File: src/rtl/ws281x_bit_timing_sel.sv
// rtl/ws281x_bit_timing_sel.sv - WS281x per-bit high/period count selector (optional clamp: WS281X_CONF_CLAMP_EN)
module ws281x_bit_timing_sel #(
  parameter int CNT_W = 8
) (
  input  logic             clk_i,
  input  logic             rst_n_i,
  input  logic             bit_vld_i,
  input  logic             bit_data_i,
  input  logic [CNT_W-1:0] t0h_cnt_i,
  input  logic [CNT_W-1:0] t0s_cnt_i,
  input  logic [CNT_W-1:0] t1h_cnt_i,
  input  logic [CNT_W-1:0] t1s_cnt_i,
  output logic [CNT_W-1:0] tim_cnt_o
);

  typedef enum logic [1:0] {
    IDLE   = 2'd0,
    HIGH   = 2'd1,
    PERIOD = 2'd2
  } state_t;

  state_t           state;
  state_t           state_nxt;
  logic             bit_q;
  logic             bit_nxt;
  logic [CNT_W-1:0] cnt_q;
  logic [CNT_W-1:0] cnt_nxt;
  logic [CNT_W-1:0] high_sel;
  logic [CNT_W-1:0] high_cnt;

  // High count for the incoming bit, chosen by the bit value on the load edge
  assign high_sel = bit_data_i ? t1h_cnt_i : t0h_cnt_i;

`ifdef WS281X_CONF_CLAMP_EN
  logic [CNT_W-1:0] new_period;

  assign new_period = bit_data_i ? t1s_cnt_i : t0s_cnt_i;

  // Keep the low phase non-empty: high must stay below period, floor at zero
  always_comb begin
    high_cnt = high_sel;
    if (high_sel >= new_period) begin
      if (new_period == '0) begin
        high_cnt = '0;
      end else begin
        high_cnt = new_period - {{(CNT_W-1){1'b0}}, 1'b1};
      end
    end
  end
`else
  assign high_cnt = high_sel;
`endif

  // Next-state and next-count: a new valid bit always restarts from its high count
  always_comb begin
    state_nxt = state;
    bit_nxt   = bit_q;
    cnt_nxt   = cnt_q;
    if (bit_vld_i) begin
      bit_nxt   = bit_data_i;
      cnt_nxt   = high_cnt;
      state_nxt = HIGH;
    end else begin
      case (state)
        HIGH: begin
          cnt_nxt   = bit_q ? t1s_cnt_i : t0s_cnt_i;
          state_nxt = PERIOD;
        end
        PERIOD:  state_nxt = PERIOD;
        default: state_nxt = IDLE;
      endcase
    end
  end

  // State, latched bit and output count registers
  always_ff @(posedge clk_i or negedge rst_n_i) begin
    if (!rst_n_i) begin
      state <= IDLE;
      bit_q <= 1'b0;
      cnt_q <= '0;
    end else begin
      state <= state_nxt;
      bit_q <= bit_nxt;
      cnt_q <= cnt_nxt;
    end
  end

  assign tim_cnt_o = cnt_q;

endmodule

File: config.mk
export PLATFORM = asap7
export DESIGN_NAME = ws281x_bit_timing_sel
export DESIGN_NICKNAME = d
export VERILOG_FILES = /design/src/rtl/ws281x_bit_timing_sel.sv
export SDC_FILE = /design/constraint.sdc
export NUM_CORES = 1
export LEC_CHECK = 0
export BUFFER_PORTS_ARGS = -buffer_cell BUFx2_ASAP7_75t_R
export CORE_MARGIN = 0.75
export CORE_UTILIZATION = 25
export CORNER = WC
export DETAILED_ROUTE_END_ITERATION = 7
export PLACE_DENSITY_LB_ADDON = 0.2
export SYNTH_ARGS = -nofsm -noshare
export SYNTH_HDL_FRONTEND = slang
export SYNTH_SLANG_ARGS = --single-unit
File: constraint.sdc
# times in ps, capacitances in fF
create_clock -name clk_i -period 710 [get_ports clk_i]
set_input_delay 35.5 -clock clk_i [delete_from_list [all_inputs] [get_ports clk_i]]
set_output_delay 35.5 -clock clk_i [all_outputs]
set_load 1 [all_outputs]
==> results.md, run 1 <==
| Parameter | Reported | Unit |
|---|---|---|
| Unrepaired setup endpoints after global routing | false | - |
| M4 WL | 17 | um |
| Largest driver fanout on the critical path | 9 | - |
| Most common cell in the synthesized netlist | INVx1 | - |
| Final Net Count | 167 | - |
| Post-Synthesis Mean Instance Area | 0.136 | um^2 |
| Ys flop type | DFFASRHQNx1 | - |
| Number of hold violations in the final report | 0 | - |
| Proportion of synthesized chip area in sequential cells | 43.2 | % |
| Class of the most critical hold timing path | in2async | - |
| Final TNS setup | 0 | ps |
| Depth of the CTS H-tree | 1 | - |
| Total DRC errors in the routed layout | 0 | - |
| CP Launch Type | flip-flop | - |
| Number of buffers between clock root and the deepest sink | 2 | - |
| First-pass GRT wire length | 395 | um |
| Cell Area, Placed | 14.4 | um^2 |
| Total Power Consumption | 36.3 | uW |
| Overall Global Routing Usage | 5.47 | % |
| # diodes | 0 | - |
| Final count of negative-setup-slack endpoints | 0 | - |
| Port bufs | 43 | - |
| Slew Viols, Final | 0 | - |
| Post-CTS setup repair buffer count | 0 | - |
| Max Cap Viol | 0 | - |
| Commonest cells in the netlist | INVx1, DFFASRHQNx1, AND2x2 | - |
| Core area | 36.6 | um^2 |
| M2 Use GR | 10.5 | % |
| Final worst path period share | 44.1 | % |
| DRT M2 WL | 86 | um |
| Warnings, synthesis | 1 | - |
| CTS resizes | 0 | - |
| Die X-Extent | 7.71 | um |
| Synth-to-layout area growth | 54.8 | % |
| Average detailed-routed wire length per instance | 1.39 | um |
| Initial core utilization | 26.4 | % |
| Top cell type by total area after synthesis | DFFASRHQNx1 | - |
| Clk pin slew, worst setup/hold paths | 34 | ps |
| Distinct cell type count of the synthesized netlist | 14 | - |
| Count of mapped cells out of synthesis | 71 | - |
| M3 Track Usage GR | 11.2 | % |
| Aggregate global routing overflow | 0 | - |
| Worst Max-Slew Pin Slew | 103 | ps |
| Static power due to leakage | 0.135 | uW |
| Latest clock arrival within the worst-skew pair | 59 | ps |
| Number of register bits inferred by synthesis | 11 | - |
| Clock Sinks | 11 | - |
| Number of placement rows | 22 | - |
| TritonCTS clock tree | built | - |
| Crit path DAT | 345 | ps |
| Largest cells by area after synthesis | DFFASRHQNx1, AO221x1, OA211x2 | - |
| Vias per std cell | 5.24 | - |
| GR Layer Usage M4 | 1.42 | % |
| FFs w/ async S/R, synth | 100 | % |
| Gpl congestion | 0.486 | - |
| Largest net degree at the start of global routing | 14 | - |
| I/O Pins | 44 | - |
| Achievable Freq | 3190 | MHz |
| Critical path required time | 742 | ps |
| Fin Clk Skew | 4.20 | ps |
| Crit. End Element | flip-flop | - |
| Drt pass-1 iters | 2 | - |
| Drt initial violations | 17 | - |
| Wire length on M3 | 112 | um |
| Peak supply drop | 0.525 | mV |
| Run status | completed | - |
| Detailed-placement wirelength estimate | 201 | um |
| Post-synthesis cell area | 9.65 | um^2 |
| Clock buffer count from CTS | 3 | - |
| Number of vias after detailed routing | 911 | - |
| Top cell type's share of synthesized area | 43.2 | % |
| CTS Hold Bufs | 3 | - |
| PwrDens | 2430 | mW/mm^2 |
| Final instance area | 14.9 | um^2 |
| Crit path kind | reg2reg | - |
| Die Y-Extent | 7.71 | um |
| Share of cells above drive strength 1 | 59.2 | % |
| Vias in the first global route | 1006 | - |
| Time the worst path needs with I/O delays and setup | 313 | ps |
| Clock root cell | BUFx2 | - |
| Die area | 59.5 | um^2 |
| GRT Max-Usage Layer | M3 | - |
| Final wirelength | 241 | um |
| Count of nets left with antenna violations after detail routing | 0 | - |
| Relative max-transition margin | 67.7 | % |
==> final timing paths <==
| check | from | endpoint | slack (ps) | cells after the start |
|---|---|---|---|---|
| setup / recovery | bit_q | tim_cnt_o[2] | 397 | 3 |
| min in group clk_i | bit_vld_i | state[0] | 23 | 2 |
| hold reg to reg | tim_cnt_o[7] | tim_cnt_o[7] | 109 | 2 |
| max in group asynchronous | rst_n_i | tim_cnt_o[7] | 663 | 3 |
| hold / removal | rst_n_i | tim_cnt_o[3] | 20 | 3 |
| setup reg to reg | bit_q | tim_cnt_o[2] | 397 | 3 |
==> layout make-up <==
| cell class | instances | area (um^2) |
|---|---|---|
| timing repair buffer | 46 | 3.35 |
| fill | 188 | 21.6 |
| sequential | 11 | 4.17 |
| tap | 44 | 1.28 |
| multi-input combinational | 46 | 4.84 |
| clock buffer | 4 | 0.292 |
| inverter | 12 | 0.525 |
| tie | 11 | 0.481 |
==> power by group <==
part | internal [uW] | total [uW] | switching, uW | leakage (uW)
combinational | 7.37 | 12.5 | 5.03 | 0.106
clock | 4.44 | 9.23 | 4.79 | 0.00377
sequential | 13.7 | 14.6 | 0.878 | 0.0261
==> registers in the layout, summed over array words and instances, names as in the netlist <==
name,flops
bit_q,1
state,2
tim_cnt_o,8
==> metal layers <==
| layer | vias up | share of wire, % |
|---|---|---|
| M7 | - | 0 |
| M4 | 26 | 7.1 |
| M2 | 464 | 36 |
| M1 | 356 | - |
| M6 | 0 | 0 |
| M5 | 0 | 10 |
| M3 | 65 | 46 |
==> cell usage in the layout (no fill, tap or decap), drive strengths merged, types with 8 or more instances in the layout <==
cell type and instances:
AND2 9, AO21 8, AO221 8, BUF 50, DFFASRHQN 11, INV 12, OA211 8, OR2 8
TIEHI 11
==> stage by stage <==
step | util, % | setup WS [ps] | std cells | hold WS [ps]
2_1_floorplan | - | 423 | 81 | 7.25
6_report | 40.9 | 397 | 174 | 19.6
4_1_cts | 40.9 | 393 | 174 | 20.9
5_1_grt | 40.9 | 380 | 174 | 20.3
3_3_place_gp | 39.5 | 401 | 167 | 46.5
3_5_place_dp | 39.5 | 396 | 167 | 46.9
==> logic make-up (layout without fill, tap and decap cells) <==
kind of cell    Yosys count  in the layout  share of synthesized area [%]
compound gates           26             26                           31.3
simple gates             19             19                           17.2
buf+inv                  13             62                           6.19
flops                    11             11                           43.2
other cells               1             11                          0.453
xor+xnor                  1              1                           1.66
==> critical path, stage by stage, from the launching register on <==
cell	delay, ps
DFFASRHQNx1	130
INVx1	69
OA211x2	58
AO221x1	30
No activity file was read; power rests on OpenSTA's default activity.
==> run 2: changes to the inputs <==
ABC_AREA = 1   (was not set)
clock period = 280 ps   (was 710 ps; I/O delays follow)
==> run 2 against run 1 <==
Net effect: combinational power grew to 3.8 times the previous value; clock power grew to 2.5 times the previous value; sequential cell count is the same; cell area grew 32%; largest cell class unchanged; via count grew 31%; register-to-register slack lost 380 ps; hold slack lost 16 ps; total power grew to 3.0 times the previous value; global-route usage is essentially flat; clock skew shrank 0.51 ps.
==> results.md, run 2 <==
| Parameter | Reported | Unit | vs previous |
|---|---|---|---|
| Run status | completed | - |  |
| Achievable Freq | 3760 | MHz | +18% |
| Cell Area, Placed | 18.7 | um^2 | +30% |
| Die X-Extent | 8.74 | um | +13% |
| Vias in the first global route | 1296 | - | +29% |
| CP Launch Type | flip-flop | - |  |
| Vias per std cell | 4.96 | - | -5.2% |
| Sequential share of power | 34.8 | % | -5.3 points |
| Critical path required time | 311 | ps | -431 ps |
| Crit path kind | reg2reg | - |  |
| First-pass GRT wire length | 532 | um | +35% |
| Static power due to leakage | 0.171 | uW | +27% |
| Largest driver fanout on the critical path | 5 | - | -4 |
| Largest net degree at the start of global routing | 12 | - | -2 |
| Worst Max-Slew Pin Slew | 84.0 | ps | -19.4 ps |
| PwrDens | 5480 | mW/mm^2 | +130% |
| Crit path DAT | 297 | ps | -48 ps |
| Class of the most critical hold timing path | in2reg | - |  |
| Slew Viols, Final | 0 | - | unchanged |
| Core area | 50.8 | um^2 | +39% |
| Warnings, synthesis | 1 | - | unchanged |
| # diodes | 0 | - | unchanged |
| Number of flip-flops in the largest register | 8 | - | unchanged |
| Average detailed-routed wire length per instance | 1.29 | um | -6.8% |
| I/O Pins | 44 | - | unchanged |
| Port bufs | 43 | - | unchanged |
| Number of buffers between clock root and the deepest sink | 2 | - | unchanged |
| Crit. End Element | flip-flop | - |  |
| Most common cell in the synthesized netlist | INVx1 | - |  |
| Detailed-placement wirelength estimate | 271 | um | +35% |
| Final count of negative-setup-slack endpoints | 0 | - | unchanged |
| Unrepaired setup endpoints after global routing | false | - |  |
| Initial core utilization | 25.8 | % | -0.56 points |
| Number of register bits inferred by synthesis | 11 | - | unchanged |
| Max Cap Viol | 0 | - | unchanged |
| Time the worst path needs with I/O delays and setup | 266 | ps | -47.3 ps |
| Largest cells by area after synthesis | DFFASRHQNx1, AOI21x1, OAI21x1 | - |  |
| Most common cell after layout, fill and taps aside | BUFx2 | - |  |
| Fin Clk Skew | 3.69 | ps | -0.509 ps |
| Final TNS setup | 0 | ps | unchanged |
| Reported net switching power | 39.2 | uW | +270% |
| Final instance area | 19.7 | um^2 | +32% |
| Number of placement rows | 26 | - | +18% |
| Depth of the CTS H-tree | 1 | - | unchanged |
| Overall Global Routing Usage | 5.43 | % | -0.048 points |
| Distinct cell type count of the synthesized netlist | 14 | - | unchanged |
| Top cell type's share of synthesized area | 31.8 | % | -11 points |
| Final Net Count | 226 | - | +35% |
| Relative contribution of the clock network to total power | 21.6 | % | -3.8 points |
| Number of hold violations in the final report | 0 | - | unchanged |
| Number of vias after detailed routing | 1196 | - | +31% |
| Total DRC errors in the routed layout | 0 | - | unchanged |
| Ys flop type | DFFASRHQNx1 | - |  |
| Share of power burned in combinational logic | 43.6 | % | +9.2 points |
| Latest clock arrival within the worst-skew pair | 59 | ps | about the same |
| Final wirelength | 311 | um | +29% |
| Most used cells in the layout excluding fill and tap cells | BUFx2, INVx1, AOI21x1 | - |  |
| Final worst path period share | 95.0 | % | +51 points |
| Drt pass-1 iters | 1 | - | -1 |
| Peak supply drop | 1.24 | mV | +140% |
| Clk pin slew, worst setup/hold paths | 32 | ps | about the same |
| Top cell type by total area after synthesis | DFFASRHQNx1 | - |  |
| Gpl congestion | 0.497 | - | +2.3% |
| Aggregate global routing overflow | 0 | - | unchanged |
| Share of cells above drive strength 1 | 40.2 | % | -19 points |
| Die Y-Extent | 8.74 | um | +13% |
| Commonest cells in the netlist | INVx1, AOI21x1, OAI21x1 | - |  |
| Post-Synthesis Mean Instance Area | 0.114 | um^2 | -16% |
| Clock root cell | BUFx2 | - |  |
| Count of mapped cells out of synthesis | 115 | - | +62% |
| TritonCTS clock tree | built | - |  |
| Synth-to-layout area growth | 50.1 | % |  |
| Drt initial violations | 0 | - | -17 |
| Internal portion of total power | 68.6 | uW | +170% |
| FFs w/ async S/R, synth | 100 | % | unchanged |
| Post-synthesis cell area | 13.1 | um^2 | +36% |
| Final Core Density | 38.8 | % | -2.1 points |
| Die area | 76.5 | um^2 | +29% |
| Clock buffer count from CTS | 3 | - | unchanged |
| Share of total power consumed by net switching | 36.3 | % | +6.8 points |
| Clock Sinks | 11 | - | unchanged |
| Proportion of synthesized chip area in sequential cells | 31.8 | % | -11 points |
| Relative max-transition margin | 73.8 | % | +6.1 points |
| Count of nets left with antenna violations after detail routing | 0 | - | unchanged |
==> run 2: what timing repair did <==
item                                   4_1_cts  5_1_grt
hold buffers                                 9        0
gates resized for setup                      0        2
setup endpoints to repair                    0        3
setup buffers                                0        0
endpoints found under the hold margin       17        0
==> run 2: final cells by class <==
cell class	instances	area, um^2
Tap cell	52	1.52
Tie cell	11	0.481
Clock buffer	4	0.292
Fill cell	298	31.1
Inverter	33	1.52
Multi-Input combinational cell	65	6.85
Sequential cell	11	4.17
Timing Repair Buffer	65	4.87
==> run 2: kinds of logic (layout without fill, tap and decap cells) <==
group	after synthesis	count (layout)	synth area share, %
buffers and inverters	38	102	15.7
and+or+nand+nor	24	24	16.0
AOI/OAI and AO/OA	41	41	36.2
DFF	11	11	31.8
other	1	11	0.333
==> run 2: power groups by stage <==
stage                     Clock, uW  Sequential (uW)  Combinational, uW
final                          23.3             37.6               47.1
after global routing           25.4             37.8               50.4
after floorplan                   0             38.2               29.3
after CTS                      23.9             37.5               47.7
after detailed placement          0             38.3               45.9
after global placement            0             38.3               45.2
==> run 2: through the flow <==
stage | power [uW] | hold WS [ps] | std cells | setup slack (ps)
2_1_floorplan | 67.5 | -14.2 | 125 | -8.89
3_3_place_gp | 83.5 | 25.4 | 228 | 16.6
3_5_place_dp | 84.2 | 26.0 | 228 | 12.3
4_1_cts | 109 | 1.94 | 241 | 10.7
5_1_grt | 114 | 1.99 | 241 | 2.36
6_report | 108 | 3.27 | 241 | 13.9
==> run 2: path summary, 6_finish.rpt <==
| path | from | to | slack, ps | cells past startpoint |
|---|---|---|---|---|
| setup / recovery | state[1] | tim_cnt_o[2] | 14 | 5 |
| hold / removal | t0s_cnt_i[0] | tim_cnt_o[0] | 3 | 5 |
| setup reg to reg | state[1] | tim_cnt_o[2] | 14 | 5 |
| hold reg to reg | tim_cnt_o[0] | tim_cnt_o[0] | 101 | 3 |
| max in group asynchronous | rst_n_i | tim_cnt_o[0] | 230 | 4 |
| min in group asynchronous | rst_n_i | bit_q | 22 | 4 |
==> run 2: worst max-delay path, stage by stage (launching register included) <==
cell and delay [ps]:
DFFASRHQNx1 97, BUFx3 39, AOI21x1 21, BUFx3 42
AOI21x1 19, AOI21x1 19
==> run 2: metal layers <==
metal / part of all wire, % / GRT usage (%) / wire (um)
M6: 0 / 0 / 0
M7: 0 / 0 / 0
M4: 8.4 / 2.58 / 26
M3: 50 / 11.9 / 157
M5: 6.1 / 1.58 / 19
M2: 35 / 10.1 / 108
==> run 3: changes to the inputs <==
==> constraint.sdc (replaced) <==
# times in ps, capacitances in fF
create_clock -name clk_i -period 280 [get_ports clk_i]
set_input_delay 28 -clock clk_i [delete_from_list [all_inputs] [get_ports clk_i]]
set_output_delay 28 -clock clk_i [all_outputs]
set_load 1 [all_outputs]
==> run 3 against run 2 <==
Net effect: first-iteration DRC count increased by 6; die area stayed put; worst setup slack got worse by 1.6 ps; sequential power is essentially flat; combinational power about the same; global-route usage increased by 0.10 points; clock power hardly changed; routed wire length shrank 0.32%.
==> results.md, run 3 (synthesis gave the netlist of run 2 again) <==
| Parameter | Reported | Unit | vs previous |
|---|---|---|---|
| Final Net Count | 225 | - | -0.44% |
| Gpl congestion | 0.496 | - | -0.16% |
| Core area | 50.8 | um^2 | unchanged |
| Peak supply drop | 1.27 | mV | +2.1% |
| Post-CTS setup repair buffer count | 0 | - | unchanged |
| Slew Viols, Final | 0 | - | unchanged |
| Synth-to-layout area growth | 50.1 | % | unchanged |
| Clk pin slew, worst setup/hold paths | 33 | ps | about the same |
| First-pass GRT wire length | 537 | um | +0.94% |
| Total Power Consumption | 109 | uW | +0.60% |
| Latest clock arrival within the worst-skew pair | 60 | ps | about the same |
| Relative max-transition margin | 73.3 | % | -0.41 points |
| Internal portion of total power | 68.9 | uW | +0.40% |
| Share of cells above drive strength 1 | 39.9 | % | -0.32 points |
| Vias per std cell | 4.85 | - | -2.3% |
| Detailed-placement wirelength estimate | 273 | um | +0.78% |
| Fin Clk Skew | 3.64 | ps | -0.0497 ps |
| Sequential share of power | 34.7 | % | about the same |
| Crit path DAT | 299 | ps | +2 ps |
| Share of total power consumed by net switching | 36.4 | % | +0.12 points |
| Storage element area | 4.17 | um^2 | unchanged |
| Depth of the CTS H-tree | 1 | - | unchanged |
| Number of placement rows | 26 | - | unchanged |
| Slack of the worst reg-to-reg path | 12 | ps | -2 ps |
| Run status | completed | - |  |
| End of the worst register-to-register path | tim_cnt_o[2] | - |  |
| Hold Slack | 11.0 | ps | +7.75 ps |
| # diodes | 0 | - | unchanged |
| Max Cap Viol | 0 | - | unchanged |
| CP Launch Type | flip-flop | - |  |
| Port bufs | 43 | - | unchanged |
| Achievable Freq | 3740 | MHz | -0.60% |
| Die area | 76.5 | um^2 | unchanged |
| Number of vias after detailed routing | 1164 | - | -2.7% |
| Drt pass-1 iters | 2 | - | +1 |
| Final wirelength | 310 | um | -0.32% |
| Count of nets left with antenna violations after detail routing | 0 | - | unchanged |
| Crit. End Element | flip-flop | - |  |
| Worst r2r path cells | 5 | - | unchanged |
| Die Y-Extent | 8.74 | um | unchanged |
| Number of fillers in the final layout | 290 | - | -2.7% |
| Aggregate global routing overflow | 0 | - | unchanged |
| Number of buffers between clock root and the deepest sink | 2 | - | unchanged |
| TritonCTS clock tree | built | - |  |
| Class of the most critical hold timing path | in2async | - |  |
| Crit path kind | reg2reg | - |  |
| Static power due to leakage | 0.172 | uW | +0.52% |
| Critical path required time | 312 | ps | about the same |
| Overall Global Routing Usage | 5.53 | % | +0.10 points |
| Clock root cell | BUFx2 | - |  |
| Launch point of the critical path | state[1] | - |  |
| Number of flip-flops in the largest register | 8 | - | unchanged |
| Share of power burned in combinational logic | 43.6 | % | about the same |
| Vias in the first global route | 1293 | - | -0.23% |
| PwrDens | 5510 | mW/mm^2 | +0.60% |
| Largest net degree at the start of global routing | 12 | - | unchanged |
| Initial core utilization | 25.8 | % | unchanged |
| I/O Pins | 44 | - | unchanged |
| Clock buffer count from CTS | 3 | - | unchanged |
| Relative contribution of the clock network to total power | 21.7 | % | about the same |
| Time the worst path needs with I/O delays and setup | 268 | ps | +1.60 ps |
| Die X-Extent | 8.74 | um | unchanged |
| Worst R2R Start | state[1] | - |  |
| Final count of negative-setup-slack endpoints | 0 | - | unchanged |
| Clock Sinks | 11 | - | unchanged |
| Most used cells in the layout excluding fill and tap cells | BUFx2, INVx1, AOI21x1 | - |  |
| Worst Max-Slew Pin Slew | 85.3 | ps | +1.32 ps |
| Total DRC errors in the routed layout | 0 | - | unchanged |
| Most common cell after layout, fill and taps aside | BUFx2 | - |  |
| Largest driver fanout on the critical path | 5 | - | unchanged |
| Number of hold violations in the final report | 0 | - | unchanged |
| Drt initial violations | 6 | - | +6 |
| Reported net switching power | 39.5 | uW | +0.94% |
| Average detailed-routed wire length per instance | 1.29 | um | about the same |
| Combined area of the multi-input logic cells | 6.85 | um^2 | unchanged |
| Final worst path period share | 95.6 | % | +0.57 points |
## run 3: cell types whose count changed in the layout (fill, tap and decap cells not counted)
| cell | change |
|---|---|
| BUFx2 | -2 |
| BUFx6f | +1 |
## run 3: power by group through the flow
stage	registers (uW)	clock network, uW	logic, uW
after global placement	38.4	0	45.6
after detailed placement	38.4	0	46.2
after global routing	37.9	25.3	50.6
after CTS	37.6	23.9	47.9
final	37.7	23.6	47.3
after floorplan	38.2	0	29.3
## run 3: per-stage QoR
stage          instances  cell area, um^2  setup WS (ps)  setup TNS (ps)  utilization, %
5_1_grt              240             19.7         -0.662           -1.01            38.8
2_1_floorplan        125             13.6          -8.89           -60.5               -
4_1_cts              240             19.7           8.81               0            38.7
3_3_place_gp         228             18.8           16.6               0            37.0
3_5_place_dp         228             18.8           11.7               0            37.0
6_report             240             19.7           12.3               0            38.8
## run 3: final cells by class
cell class | instances | area share (%)
multi-input cells | 65 | 34.8
repair buffers | 64 | 24.7
flip-flops and latches | 11 | 21.2
inverters | 33 | 7.70
well taps | 52 | 7.70
tie cells | 11 | 2.44
clock buffers | 4 | 1.48
## run 3: repair_timing
action | in CTS | in global routing
hold buffers | 8 | 0
endpoints found under the setup margin | 0 | 4
resized for setup | 0 | 2
hold endpoints to repair | 17 | 0
## run 3: worst max-delay path by stage
stage	end	slack (ps)	cells past startpoint
floorplan	tim_cnt_o[0]	-9	4
global placement	tim_cnt_o[7]	17	5
detailed placement	tim_cnt_o[2]	12	5
CTS	tim_cnt_o[2]	9	5
global route	tim_cnt_o[5]	-0.7	5
finish	tim_cnt_o[2]	12	5
## run 3: per-layer routing
metal	wire length [um]	share of wire (%)	vias to the layer above	GRT usage [%]
M6	0	0	0	0
M3	152	49	60	11.4
M1	-	-	482	-
M5	20	6.5	0	1.97
M4	24	7.7	23	2.68
M7	0	0	-	0
M2	114	37	599	10.9
## run 3: worst max-delay path: stages (launching register included)
cell	delay [ps]
DFFASRHQNx1	98
BUFx3	39
AOI21x1	21
BUFx3	42
AOI21x1	20
AOI21x1	19
